## src/rtl/note_pkg.sv

```systemverilog
// Shared types, note-code limits and the half-period helper for the
// note-code to square-wave tone generator.
package note_pkg;

  typedef enum logic [1:0] {
    REST,
    PLAY,
    GAP
  } state_t;

  localparam logic [4:0] NOTE_REST = 5'd0;
  localparam logic [4:0] NOTE_MAX  = 5'd21;

  // C4 D4 E4 F4 G4 A4 B4 in Hz; codes 8..21 are the same notes one and two octaves up.
  localparam int BASE_HZ [7] = '{262, 294, 330, 349, 392, 440, 494};

  // Half-period in clock cycles for a code; 0 for codes that do not sound.
  function automatic int half_period(input int clk_hz, input int code);
    int f;
    f = 0;
    if (code >= 1 && code <= int'(NOTE_MAX)) begin
      f = BASE_HZ[(code - 1) % 7] << ((code - 1) / 7);
    end
    half_period = (f == 0) ? 0 : (clk_hz + f) / (2 * f);
  endfunction

endpackage

```

## src/rtl/note_divisor_rom.sv

```systemverilog
// Constant lookup from note code to half-period in clock cycles; the table
// is folded at elaboration, so this is pure combinational logic.
module note_divisor_rom
  import note_pkg::*;
#(
  parameter int CLK_HZ = 50_000_000,
  parameter int DIV_W  = 18
) (
  input  logic [4:0]       code,
  output logic [DIV_W-1:0] half
);

  logic [DIV_W-1:0] rom [32];

  for (genvar i = 0; i < 32; i++) begin : g_entry
    localparam logic [DIV_W-1:0] HALF = DIV_W'(half_period(CLK_HZ, i));
    assign rom[i] = HALF;
  end

  assign half = rom[code];

endmodule

```

## src/rtl/note_tone_gen.sv

```systemverilog
// Note-code to speaker square wave: registers the code, looks up its
// half-period and toggles spk, with an optional silent gap on note changes.
module note_tone_gen
  import note_pkg::*;
#(
  parameter int CLK_HZ     = 50_000_000,
  parameter int GAP_CYCLES = 0,
  parameter int DIV_W      = 18
) (
  input  logic       clk,
  input  logic       rst_n,
  input  logic       ifplay,
  input  logic [4:0] note_code,
  output logic       spk,
  output logic [4:0] cur_note,
  output logic       tone_on
);

  localparam bit               USE_GAP  = (GAP_CYCLES > 0);
  localparam logic [DIV_W-1:0] GAP_LAST = DIV_W'(USE_GAP ? GAP_CYCLES - 1 : 0);

  state_t           state;
  logic [4:0]       code_q;
  logic [DIV_W-1:0] cnt;
  logic [DIV_W-1:0] half_q;
  logic [DIV_W-1:0] rom_half;
  logic             sounding;

  note_divisor_rom #(
    .CLK_HZ(CLK_HZ),
    .DIV_W (DIV_W)
  ) u_rom (
    .code(code_q),
    .half(rom_half)
  );

  assign sounding = ifplay && (code_q != NOTE_REST) && (code_q <= NOTE_MAX);

  // NOTE: every register here is updated with <= so all branches see the
  // pre-edge values of state, cnt and cur_note, exactly as flops do.
  always_ff @(posedge clk or negedge rst_n) begin
    if (!rst_n) begin
      state    <= REST;
      code_q   <= NOTE_REST;
      cnt      <= '0;
      half_q   <= '0;
      spk      <= 1'b0;
      cur_note <= NOTE_REST;
      tone_on  <= 1'b0;
    end else begin
      code_q <= note_code;
      case (state)
        REST: begin
          spk <= 1'b0;
          cnt <= '0;
          if (sounding) begin
            state    <= PLAY;
            spk      <= 1'b1;
            cur_note <= code_q;
            half_q   <= rom_half;
            tone_on  <= 1'b1;
          end
        end

        PLAY: begin
          if (!sounding) begin
            state    <= REST;
            spk      <= 1'b0;
            cnt      <= '0;
            cur_note <= NOTE_REST;
            tone_on  <= 1'b0;
          end else if (code_q != cur_note) begin
            cnt <= '0;
            if (USE_GAP) begin
              state    <= GAP;
              spk      <= 1'b0;
              cur_note <= NOTE_REST;
              tone_on  <= 1'b0;
            end else begin
              spk      <= 1'b1;
              cur_note <= code_q;
              half_q   <= rom_half;
            end
          end else if (cnt == half_q - DIV_W'(1)) begin
            spk <= ~spk;
            cnt <= '0;
          end else begin
            cnt <= cnt + DIV_W'(1);
          end
        end

        GAP: begin
          // The pending code is code_q itself, so the ROM output already
          // matches whatever code is current when the gap ends.
          if (!sounding) begin
            state    <= REST;
            spk      <= 1'b0;
            cnt      <= '0;
            cur_note <= NOTE_REST;
            tone_on  <= 1'b0;
          end else if (cnt == GAP_LAST) begin
            state    <= PLAY;
            spk      <= 1'b1;
            cnt      <= '0;
            cur_note <= code_q;
            half_q   <= rom_half;
            tone_on  <= 1'b1;
          end else begin
            cnt <= cnt + DIV_W'(1);
          end
        end

        default: begin
          state    <= REST;
          spk      <= 1'b0;
          cnt      <= '0;
          cur_note <= NOTE_REST;
          tone_on  <= 1'b0;
        end
      endcase
    end
  end

endmodule

```

## config.mk

```make
export PLATFORM = asap7
export DESIGN_NAME = note_tone_gen
export DESIGN_NICKNAME = d
export VERILOG_FILES = /design/src/rtl/note_pkg.sv /design/src/rtl/note_divisor_rom.sv /design/src/rtl/note_tone_gen.sv
export SDC_FILE = /design/constraint.sdc
export NUM_CORES = 1
export LEC_CHECK = 0
export BUFFER_PORTS_ARGS = -buffer_cell BUFx2_ASAP7_75t_R
export CELL_PAD_IN_SITES_DETAIL_PLACEMENT = 2
export CELL_PAD_IN_SITES_GLOBAL_PLACEMENT = 2
export CORE_MARGIN = 1
export CORE_UTILIZATION = 46
export CORNER = BC
export CTS_CLUSTER_SIZE = 20
export DETAILED_ROUTE_END_ITERATION = 8
export GPL_TIMING_DRIVEN = 0
export PLACE_DENSITY_LB_ADDON = 0.25
export SLEW_MARGIN = 20
export SYNTH_ARGS = -nofsm -noshare
export SYNTH_HDL_FRONTEND = slang
export SYNTH_HIERARCHICAL = 1
export SYNTH_MINIMUM_KEEP_SIZE = 0
export SYNTH_SLANG_ARGS = --single-unit
```

## constraint.sdc

```tcl
# times in ps, capacitances in fF
create_clock -name clk -period 442 [get_ports clk]
set_clock_uncertainty 20 [all_clocks]
set_input_delay 66.3 -clock clk [delete_from_list [all_inputs] [get_ports clk]]
set_output_delay 66.3 -clock clk [all_outputs]
set_load 0.5 [all_outputs]
```

== Word level (Yosys, flattened, before mapping) ==
Memory sizes are Yosys's and may differ from the RTL's.
Index checks and enable logic that the tools add are counted.

* Bits in registers: 50
* Memory bits (read-only): 576
* Output and inout port bits: 7
* Logic and storage cells: 72
* Memories kept: 1

{| class="wikitable"
|+ Memory list
! name !! depth !! width !! read ports !! clocked after Yosys merged registers in !! wr ports !! line !! RTL
|-
| (name not given) || 32 || 18 || 1 || 0 || 0 || note_divisor_rom.sv:20 || <nowiki>assign half = rom[code];</nowiki>
|}

* Add/sub/neg operators: 2
* $lt $le $gt $ge: 2
* Eq/ne operators: 13
* Multiplexer cells: 35
* Bitwise operators: 2
* Reduce and logical (&&, ||, !) cells: 10

{| class="wikitable"
|+ Operator list
! kind !! number
|-
| 18-bit 2-to-1 mux || 12
|-
| 18-bit case mux with 3 select lines || 1
|-
| 18-bit case mux with 2 select lines || 1
|-
| 5-bit 2-to-1 mux || 5
|-
| 18-bit by 1-bit adder with 18-bit output (second input constant) || 1
|-
| 18-bit equality test || 1
|-
| 18-bit zero test || 1
|-
| 18-bit by 1-bit subtractor with 18-bit output (second input constant) || 1
|-
| 5-bit case mux with 3 select lines || 1
|-
| 2-bit inequality test (second input constant) || 6
|-
| 1-bit 2-to-1 mux || 8
|-
| 2-bit 2-to-1 mux || 4
|-
| 6-bit >= comparator (second input constant) || 1
|-
| 3-bit inequality test (second input constant) || 2
|-
| 5-bit inverter with 6-bit output || 1
|-
| 1-bit case mux with 3 select lines || 2
|-
| 2-bit case mux with 3 select lines || 1
|-
| 3-bit AND reduction || 2
|-
| 6-bit AND reduction || 1
|-
| 5-bit <= comparator (second input constant) || 1
|-
| 5-bit inequality test || 1
|-
| 5-bit nonzero test || 1
|-
| 4-bit inequality test (second input constant) || 1
|-
| 3-bit nonzero test || 1
|-
| 6 further kinds || 7
|}

== Depth between registers and ports, before layout ==
Gate-level depths: netlist of run 1.

* Depth in word-level cells: 7
* Gate-level depth with buffers: 10

== Modules after synthesis ==
Netlist of run 1, hierarchy kept.

{| class="wikitable"
|+ By module, submodules not included
! module !! times used !! cells an instance !! area each (µm²)
|-
| note_tone_gen || 1 || 273 || 41.407
|-
| note_divisor_rom || 1 || 113 || 10.993
|}

== Worst setup path after synthesis of run 1 ==
No wires, ideal clock.

* Path kind: reg2reg
* Start point: register cnt[0]
* End point: register cnt[16]
* Library setup time: 14.6 ps
* Arrival time: 262.2 ps
* Path slack: 145.2 ps
* Cell stages (with the launch flop): 9
* Buffers on the path: 1
* Clock period less this slack: 296.8 ps
* Path through: DFFASRHQNx1 -> BUFx6f -> OR5x1 -> OR4x2 -> OR4x2 -> OR3x2 -> OR2x6 -> XOR2x2 -> AND2x2

* Word-level cells in the longest chain between the ends: 5
* Elaborated cells on any way between the ends: 9
* Classes of those cells: 1 x add/sub; 1 x eq/ne; 6 x mux; 1 x reduce/logical

{| class="wikitable"
|+ RTL lines
! item !! line !! RTL
|-
| start, declared || note_tone_gen.sv:24 || <nowiki>logic [DIV_W-1:0] cnt;</nowiki>
|-
| start signal, assigned || note_tone_gen.sv:88 || <nowiki>cnt <= cnt + DIV_W'(1);</nowiki>
|-
| start signal, assigned || note_tone_gen.sv:109 || <nowiki>cnt <= cnt + DIV_W'(1);</nowiki>
|-
| 18-bit by 1-bit adder with 18-bit output / 18-bit equality test (equally long branches) || note_tone_gen.sv:88, note_tone_gen.sv:109, note_tone_gen.sv:84 ||
|-
| 18-bit 2-to-1 mux || note_tone_gen.sv:84 || <nowiki>end else if (cnt == half_q - DIV_W'(1)) begin</nowiki>
|-
| 18-bit 2-to-1 mux || note_tone_gen.sv:72 || <nowiki>end else if (code_q != cur_note) begin</nowiki>
|-
| 18-bit 2-to-1 mux || note_tone_gen.sv:66 || <nowiki>if (!sounding) begin</nowiki>
|-
| 18-bit case mux with 2 select lines (*) || note_tone_gen.sv:52 || <nowiki>case (state)</nowiki>
|}

Every way passes the cells marked *; elsewhere a longest branch is shown, timed or not.
A chain may end at the register's enable or synchronous reset.

== Final worst setup path of run 1 ==
Same ends and word-level chain as after synthesis.

==> results of run 1 <==
==> placed cells by master (no fill, tap or decap), types with 2 or more instances in the layout <==
cell type,count
AND2x2,23
AND3x1,25
AND3x2,2
AND4x1,6
AND5x1,3
AO21x1,24
AO221x1,4
AO222x2,2
AO22x1,3
AO32x1,9
AOI21x1,4
BUFx2,34
BUFx3,5
BUFx4,5
BUFx6f,5
BUFx8,2
DFFASRHQNx1,48
INVx1,30
NAND2x1,44
NAND3x1,3
NOR2x1,9
OA211x2,6
OA21x2,31
OAI21x1,6
OAI22x1,7
OR2x2,5
OR2x4,3
OR3x1,8
OR3x4,4
OR4x2,2
OR5x1,5
TIEHIx1,48
XNOR2x2,20
XOR2x2,12
==> kinds of logic after synthesis <==
kind of cell / Yosys count / synth area share (%)
compound gates: 98 / 20.8
xor+xnor: 32 / 9.79
buf+inv: 58 / 7.60
flops: 48 / 34.7
other cells: 2 / 0.167
simple gates: 148 / 26.9
==> flip-flops by register name, summed over array words and instances, names as in the netlist <==
register,flops
state,1
half_q,18
spk,1
cnt,18
cur_note,5
code_q,5
==> layer usage <==
metal | track usage (%) | wire length (µm) | up-vias
M4 | 1.23 | 43 | 17
M7 | 0 | 0 | -
M1 | - | - | 1431
M6 | 0 | 0 | 0
M5 | 1.62 | 17 | 0
M2 | 17.9 | 415 | 2134
M3 | 21.0 | 662 | 109
==> final timing paths <==
path,startpoint,to,slack (ps)
max reg2reg,cnt[0],cnt[16],133
min,note_code[1],code_q[1],11
max in group asynchronous,rst_n,code_q[0],338
min in group asynchronous,rst_n,cnt[6],31
min reg2reg,cur_note[1],cur_note[1],23
max,cnt[0],cnt[16],133
==> power by group through the flow <==
stage	Sequential (µW)	Clock [µW]	Combinational [µW]
finish	154	97.8	143
global route	155	103	150
CTS	154	99.7	143
detailed placement	157	0	142
global placement	156	0	140
floorplan	154	0	123
==> repair_timing <==
item | CTS | global route
endpoints found under the hold margin | 4 | 1
endpoints found under the setup margin | 0 | 0
hold buffers | 4 | 1
==> stage by stage <==
step | utilization [%] | cells
3_5_place_dp | 51.6 | 525
3_3_place_gp | 51.6 | 525
5_1_grt | 52.6 | 537
6_report | 52.6 | 537
4_1_cts | 52.6 | 536
2_1_floorplan | - | 433
==> layout make-up <==
type,count,area share [%]
Buffer,26,4.28
Sequential cell,48,30.9
Inverter,32,2.47
Clock buffer,7,1.46
Multi-Input combinational cell,278,51.1
Tie cell,49,3.63
Timing Repair Buffer,19,2.35
Tap cell,78,3.86
==> worst max-delay path, delay by kind of cell (launching register included) <==
kind                   cells  cell delay (ps)
buffers and inverters      1               18
flip-flops                 1               44
AND/OR/NAND/NOR            6              190
XOR/XNOR                   1               24
==> flow_metrics.tcl, run 1 <==
set metrics [dict create \
    ys.flop_type "DFFASRHQNx1" \
    rows 39 \
    final_cell_area_um2 59.0 \
    seqPwrFrac_pct 39.0 \
    clock_latency_ps 44 \
    pin_count 15 \
    grt_pass1_wl_mm 1.83 \
    placed_area_um2 57.8 \
    clk_pin_slew_worst_paths_ps 21 \
    seq_area_frac_synth_pct 34.7 \
    slew_headroom_pct 49.9 \
    power.internal_uw 259 \
    place_ws_ps 135 \
    finalWorstSetupSlack_ps 133 \
    coreArea_um2 112 \
    p_sw_uw 136 \
    p_comb_share_pct 36.2 \
    ff_latch_area_um2 18.2 \
    wirelength_mm 1.14 \
    path_class "register to register" \
    synth_warnings 33 \
    setup_viol 0 \
    synth.ff_latch_count 48 \
    power_density_nw_per_um2 6690 \
    fp.dieH_um 12.7 \
    crit_top_cell "OR4x2" \
    fin_crit_sh_pct 69.8 \
    grt_start_max_net_pins 49 \
    synth_top_cell_area_share_pct 34.7 \
    cpPeakStageDelay_ps 44 \
    rsz0062_at_grt "false" \
    finalPower_uw 394 \
    hold_slack_ps 11.0 \
    crit_arrival_ps 321 \
    wl_per_cell_um 2.12 \
    syn-cell-area_um2 52.4 \
    start_util_pct 46.8 \
    yosysUniqueCellTypes 44 \
    leakagePower_uw 0.0318 \
    gr-total-overflow 0 \
    h-tree-depth 2 \
    syn_area_per_cell_um2 0.136 \
    cp-start-kind "register" \
    hold_path_depth 2 \
    yosysMostFrequentCell "DFFASRHQNx1" \
    cts_tree "done" \
    cp-end-kind "register" \
    layout-drive-gt1-share_pct 36.8 \
    cts_root_buffer "BUFx4" \
    r2r_cells 8 \
    grt_pass1_vias 3684 \
    dp_hpwl_um 898 \
    place_congestion 0.531 \
    crit_fanout 8 \
    ctsResizeCount 0 \
    synthArstFlopShare_pct 100 \
    antenna_left 0 \
    cts.sinks 48 \
    drt_pass1_iterations 3 \
    fin_crit_ps 309 \
    finalSetupTns_ps 0 \
    clockPowerShare_pct 24.8 \
    synth_top_area_cell "DFFASRHQNx1" \
    cts_setup_buffers 0 \
    nNetsFinal 467 \
    status "finished, final reports clean" \
    multi_input_area_um2 30.1 \
    timing.hold.worst.class "input pin to register" \
    io_buffers 14 \
    drt_iter0_drc 78 \
    nFillCells 763 \
    dieArea_um2 161 \
    viasPerCell 6.87 \
    crit_slowest_cell "DFFASRHQNx1" \
    synth.area.top_cells "DFFASRHQNx1, NAND2x1, XNOR2x2, OA21x2, AND3x1" \
    peakVddDrop_uv 2240 \
    drv_slew 0 \
    synthToLayoutAreaGrowth_pct 12.5 \
    numCtsBuffers 5 \
    hold_violations 0 \
    drcViolationCount 0 \
    crit_chain "BUFx6f, OR5x1, OR4x2, OR4x2, OR3x2, OR2x6, XOR2x2, AND2x2" \
    diodes 0 \
    synthCells 386 \
    cts_buffer_depth 2 \
    timing.fmax_ghz 3.24 \
    grt_usage_pct 8.73 \
    die_x_um 12.7 \
    swShare_pct 34.4 \
    vias 3691 \
    ys_top_cells_by_count "DFFASRHQNx1, NAND2x1, OA21x2" \
    tightest_slew_ps 160 \
    drv_cap 0 \
    critPathRequiredTime_ps 455 \
]
Note: power is estimated with default switching activity, not from simulation.
==> inputs of run 2 (changes only) <==
--- a/config.mk
+++ b/config.mk
@@ -9,7 +9,7 @@
 export CELL_PAD_IN_SITES_DETAIL_PLACEMENT = 2
 export CELL_PAD_IN_SITES_GLOBAL_PLACEMENT = 2
 export CORE_MARGIN = 1
-export CORE_UTILIZATION = 46
+export CORE_UTILIZATION = 43
 export CORNER = BC
 export CTS_CLUSTER_SIZE = 20
 export DETAILED_ROUTE_END_ITERATION = 8
==> constraint.sdc (replaced) <==
# times in ps, capacitances in fF
create_clock -name clk -period 310 [get_ports clk]
set_clock_uncertainty 20 [all_clocks]
set_input_delay 46.5 -clock clk [delete_from_list [all_inputs] [get_ports clk]]
set_output_delay 46.5 -clock clk [all_outputs]
set_load 0.5 [all_outputs]
==> run 2 against run 1 <==
Compared with the run above: critical path depth stayed put; fmax rose by 2.0%; final cell count grew 2.8%; sequential share of layout area decreased by 0.61 points; total power grew 44%; combinational power increased by 45%; register-to-register slack worse by 130 ps; worst hold slack got worse by 9.9 ps; worst setup slack worse by 130 ps; die area increased by 5.9%; count of clock-buffer cells in the layout unchanged; critical path type unchanged; critical endpoint unchanged; largest cell class unchanged.
==> flow_metrics.tcl, run 2 (synthesis results as in run 1) <==
set metrics [dict create \
    power_density_nw_per_um2 9470 \
    tightest_slew_ps 178 \
    grt_pass1_wl_mm 1.86 \
    crit_fanout 8 \
    cp-end-kind "register" \
    cts.sinks 48 \
    crit_arrival_ps 314 \
    rr_startpoint "cnt[0]" \
    crit_slowest_cell "DFFASRHQNx1" \
    wirelength_mm 1.18 \
    place_ws_ps 0.266 \
    dieArea_um2 170 \
    r2r_slack_ps 7 \
    timing.hold.worst.class "input pin to asynchronous set/reset pin" \
    gr-total-overflow 0 \
    fp.dieH_um 13.0 \
    h-tree-depth 2 \
    largest_registers "cnt (18), half_q (18)" \
    diodes 0 \
    drt_pass1_iterations 3 \
    io_buffers 14 \
    viasPerCell 6.76 \
    slew_headroom_pct 44.3 \
    cts_tree "done" \
    grt_pass1_vias 3725 \
    fin_crit_ps 303 \
    grt_start_max_net_pins 49 \
    finalSetupTns_ps 0 \
    crit_top_cell "OR4x2" \
    setup_viol 0 \
    hold_slack_ps 1.10 \
    dp_hpwl_um 900 \
    start_util_pct 44.3 \
    leakagePower_uw 0.0331 \
    finalPower_uw 570 \
    nNetsFinal 479 \
    synthToLayoutAreaGrowth_pct 14.8 \
    layout-drive-gt1-share_pct 38.8 \
    cts_buffer_depth 2 \
    cp_top_family "simple AND/OR/NAND/NOR gates" \
    nFillCells 792 \
    status "finished, final reports clean" \
    finalWorstSetupSlack_ps 7.41 \
    crit_chain "BUFx6f, OR5x1, OR4x2, OR4x2, OR3x2, OR2x6, XOR2x2, AND2x2" \
    drcViolationCount 0 \
    hold_violations 0 \
    place_inst 527 \
    peakVddDrop_uv 4640 \
    clk_pin_slew_worst_paths_ps 22 \
    rsz0062_at_grt "false" \
    r2r-end "cnt[16]" \
    wl_per_cell_um 2.13 \
    multi_input_area_um2 30.3 \
    path_class "register to register" \
    grt_usage_pct 8.58 \
    clock_latency_ps 44 \
    pin_count 15 \
    numCtsBuffers 5 \
    coreArea_um2 118 \
    cp_num_cells 8 \
    vias 3731 \
    timing.fmax_ghz 3.30 \
    drt_iter0_drc 113 \
    worst-path-buf-inv 1 \
    fin_crit_sh_pct 97.6 \
    place_congestion 0.516 \
    cpPeakStageDelay_ps 44 \
    drv_slew 0 \
    rows 40 \
    fin_cells 552 \
    critPathRequiredTime_ps 322 \
    cts_root_buffer "BUFx4" \
    die_x_um 13.0 \
    layout_common_cells "DFFASRHQNx1, TIEHIx1, NAND2x1" \
    cp-start-kind "register" \
    antenna_left 0 \
    ff_latch_area_um2 18.2 \
    r2r_cells 8 \
    drv_cap 0 \
]
run 2: metal layers:
| metal | vias up | part of all wire (%) | wire, µm | GRT usage, % |
|---|---|---|---|---|
| M6 | 0 | 0 | 0 | 0 |
| M4 | 18 | 3.7 | 44 | 1.40 |
| M2 | 2139 | 37 | 440 | 17.5 |
| M7 | - | 0 | 0 | 0 |
| M5 | 0 | 1.5 | 18 | 1.60 |
| M1 | 1456 | - | - | - |
| M3 | 118 | 57 | 671 | 20.6 |
run 2: report_power, final:
part           switching (µW)  total (µW)  internal, µW
registers                26.2         219           193
clock network            76.3         143          66.4
logic                    97.7         208           110
total                     200         570           370
run 2: timing repair:
item | in CTS | in global routing
endpoints found under the hold margin | 5 | 0
hold buffers | 10 | 0
pin swaps | 1 | 1
cloned | 0 | 0
gates resized for setup | 0 | 3
setup buffers | 1 | 6
setup endpoints to repair | 1 | 10
run 2: how the worst max path moves through the flow:
stage                          from      end  slack (ps)
after floorplan              cnt[0]  cnt[16]          13
after global placement       cnt[0]  cnt[16]           5
after detailed placement     cnt[1]  cnt[16]         0.3
after CTS                 half_q[4]   cnt[1]         0.2
after global routing         cnt[0]  cnt[16]         0.5
final                        cnt[0]  cnt[16]           7
run 2: cell type report:
type | count | share of cell area, %
Timing Repair Buffer | 31 | 3.93
Clock inverter | 1 | 0.121
Inverter | 32 | 2.42
Sequential cell | 48 | 30.2
Tap cell | 80 | 3.88
Clock buffer | 7 | 1.36
Multi-Input combinational cell | 278 | 50.3
Tie cell | 49 | 3.56
Buffer | 26 | 4.22
run 2: worst register-to-register path, stage by stage (launching register included):
cell and delay [ps]:
DFFASRHQNx1 44, BUFx6f 18, OR5x1 38, OR4x2 40
OR4x2 40, OR3x2 31, OR2x6 22, XOR2x2 24
AND2x2 14
run 2: through the flow:
step	area (µm²)	utilization, %
2_1_floorplan	54.5	-
3_3_place_gp	57.8	48.8
3_5_place_dp	57.8	48.8
4_1_cts	59.5	50.3
5_1_grt	60.2	50.8
6_report	60.2	50.8
==> inputs of run 3 (changes only) <==
--- a/config.mk
+++ b/config.mk
@@ -5,11 +5,12 @@
 export SDC_FILE = /design/constraint.sdc
 export NUM_CORES = 1
 export LEC_CHECK = 0
+export ABC_AREA = 1
 export BUFFER_PORTS_ARGS = -buffer_cell BUFx2_ASAP7_75t_R
-export CELL_PAD_IN_SITES_DETAIL_PLACEMENT = 2
+export CELL_PAD_IN_SITES_DETAIL_PLACEMENT = 1
 export CELL_PAD_IN_SITES_GLOBAL_PLACEMENT = 2
 export CORE_MARGIN = 1
-export CORE_UTILIZATION = 43
+export CORE_UTILIZATION = 42
 export CORNER = BC
 export CTS_CLUSTER_SIZE = 20
 export DETAILED_ROUTE_END_ITERATION = 8
==> run 3 against run 2 <==
Compared with the run above: first-iteration DRC count decreased by 13%; via count increased by 19%; total power grew 26%; largest power group is now combinational cells; register-to-register slack improved by 4 ps; non-clock buffer count up 15; synthesized area increased by 25%; final cell count grew 30%; critical endpoint is now cnt[3]; worst hold slack better by 7.8 ps; largest cell class unchanged; sequential share of layout area is 6.2 points lower; synthesized cell count increased by 35%.
==> flow_metrics.tcl, run 3 <==
set metrics [dict create \
    drv_slew 0 \
    layout-drive-gt1-share_pct 26.9 \
    viasPerCell 6.15 \
    rows 45 \
    cts_buffer_depth 2 \
    grt_start_max_net_pins 49 \
    start_util_pct 43.3 \
    synth_top_area_cell "DFFASRHQNx1" \
    final_core_util_pct 50.2 \
    slew_headroom_pct 42.1 \
    seq_area_frac_synth_pct 27.8 \
    wl_per_cell_um 1.88 \
    vias 4424 \
    coreArea_um2 151 \
    syn-cell-area_um2 65.4 \
    layout_common_cells "INVx1, NAND2x1, NOR2x1" \
    critPathRequiredTime_ps 323 \
    crit_arrival_ps 313 \
    peakVddDrop_uv 2400 \
    timing.fmax_ghz 3.34 \
    gr-total-overflow 0 \
    crit_slowest_cell "DFFASRHQNx1" \
    io_buffers 14 \
    synth_warnings 33 \
    grt_usage_pct 8.11 \
    fin_crit_sh_pct 96.5 \
    largest_registers "cnt (18), half_q (18)" \
    crit_chain "BUFx6f, NAND2x2, NOR2x2, NAND2x2, NOR2x2, NAND2x2, NAND2x1, AOI21x1, NOR2x1, NAND2x1, AO21x1, OAI21x1, BUFx12, NOR2x2" \
    wirelength_mm 1.35 \
    ys_top_cells_by_count "INVx1, NAND2x1, NOR2x1" \
    rr_startpoint "half_q[1]" \
    synth.ff_latch_count 48 \
    synthToLayoutAreaGrowth_pct 16.0 \
    cp_num_cells 14 \
    status "finished, final reports clean" \
    pin_count 15 \
    finalSetupTns_ps 0 \
    dieArea_um2 209 \
    fp.dieH_um 14.5 \
    synth_top_cell_area_share_pct 27.8 \
    ys.flop_type "DFFASRHQNx1" \
    finalPower_uw 717 \
    numCtsBuffers 5 \
    r2r-end "cnt[3]" \
    drt_pass1_iterations 3 \
    power_density_nw_per_um2 9460 \
    syn_area_per_cell_um2 0.126 \
    tightest_slew_ps 185 \
    cp_top_family "simple AND/OR/NAND/NOR gates" \
    setup_viol 0 \
    diodes 0 \
    nNetsFinal 636 \
    cpPeakStageDelay_ps 45 \
    dp_hpwl_mm 1.07 \
    clk_pin_slew_worst_paths_ps 23 \
    drcViolationCount 0 \
    crit_fanout 5 \
    place_ws_ps -31.6 \
    grt_pass1_wl_mm 2.18 \
    cts.sinks 48 \
    r2r_slack_ps 11 \
    synthCells 520 \
    layout_commonest_cell "INVx1" \
    rsz0062_at_grt "true" \
    worst-path-buf-inv 2 \
    r2r_cells 14 \
    crit_start "half_q[1]" \
    leakagePower_uw 0.0414 \
    synthArstFlopShare_pct 100 \
    fin_crit_ps 299 \
    hold_violations 0 \
    cts_tree "done" \
    clock_latency_ps 47 \
    yosysUniqueCellTypes 35 \
    finalWorstSetupSlack_ps 10.9 \
    path_class "register to register" \
    h-tree-depth 2 \
    place_congestion 0.525 \
    drt_iter0_drc 98 \
    nFillCells 1081 \
    die_x_um 14.5 \
    timing.hold.worst.class "input pin to asynchronous set/reset pin" \
    drv_cap 0 \
    synth.area.top_cells "DFFASRHQNx1, NAND2x1, NOR2x1, OAI21x1, NAND3x1" \
    cp-start-kind "register" \
    antenna_left 0 \
    place_inst 671 \
    fin_cells 719 \
    grt_pass1_vias 4400 \
    cts_root_buffer "BUFx4" \
    crit_path_end "cnt[3]" \
    cp-end-kind "register" \
]
## run 3: cell count changes after synthesis, sizes merged, moves of 13 or more
cell and delta:
AOI21 +23, INV +48, NAND2 +36, NAND3 +19, NOR2 +71, OA21 -25
OAI21 +30, XNOR2 -13
## run 3: worst min path at each step
stage / start / to / slack [ps] / cells after the start
3_5_place_dp: note_code[3] / code_q[3] / 28 / 1
6_report: rst_n / cnt[3] / 9 / 1
5_1_grt: note_code[3] / code_q[3] / 11 / 4
3_3_place_gp: note_code[4] / code_q[4] / 28 / 1
4_1_cts: note_code[4] / code_q[4] / 11 / 4
2_1_floorplan: rst_n / cnt[0] / 10 / 0
## run 3: what timing repair did
action	in CTS	in global routing
setup buffers	8	16
endpoints found under the hold margin	5	0
resized for setup	0	10
cloned	0	1
hold buffers	15	0
pin swaps	4	11
setup endpoints to repair	18	18
## run 3: power breakdown
group          total (µW)  switching, µW  internal (µW)  leakage, µW
Combinational         380            224            157       0.0356
Clock                 135           88.3           46.3     0.000593
Sequential            203           19.2            183      0.00517
## run 3: layout make-up
class	count	area (µm²)	area share, %
clock inverters	3	0.277	0.365
flip-flops and latches	48	18.2	24.0
clock buffers	5	0.510	0.673
tie cells	49	2.14	2.83
inverters	80	3.76	4.96
well taps	90	2.62	3.46
plain buffers	18	2.39	3.15
multi-input cells	372	41.4	54.6
repair buffers	54	4.51	5.94
## run 3: metal layers
| layer | track usage (%) | vias to the layer above | routed length [µm] |
|---|---|---|---|
| M1 | - | 1811 | - |
| M2 | 16.7 | 2463 | 516 |
| M3 | 19.0 | 128 | 760 |
| M4 | 1.57 | 22 | 54 |
| M5 | 1.51 | 0 | 22 |
| M6 | 0 | 0 | 0 |
| M7 | 0 | - | 0 |
## run 3: cell families after synthesis
group | share of synthesized area, %
simple gates | 37.2
compound gates | 18.8
buf+inv | 9.35
flops | 27.8
xor+xnor | 6.63
other cells | 0.134
## run 3: stage by stage
stage | instance area, µm² | hold slack (ps)
2_1_floorplan | 67.5 | 9.60
3_3_place_gp | 71.1 | 27.6
6_report | 75.8 | 8.93
3_5_place_dp | 71.1 | 27.6
5_1_grt | 75.8 | 10.8
4_1_cts | 73.8 | 10.5
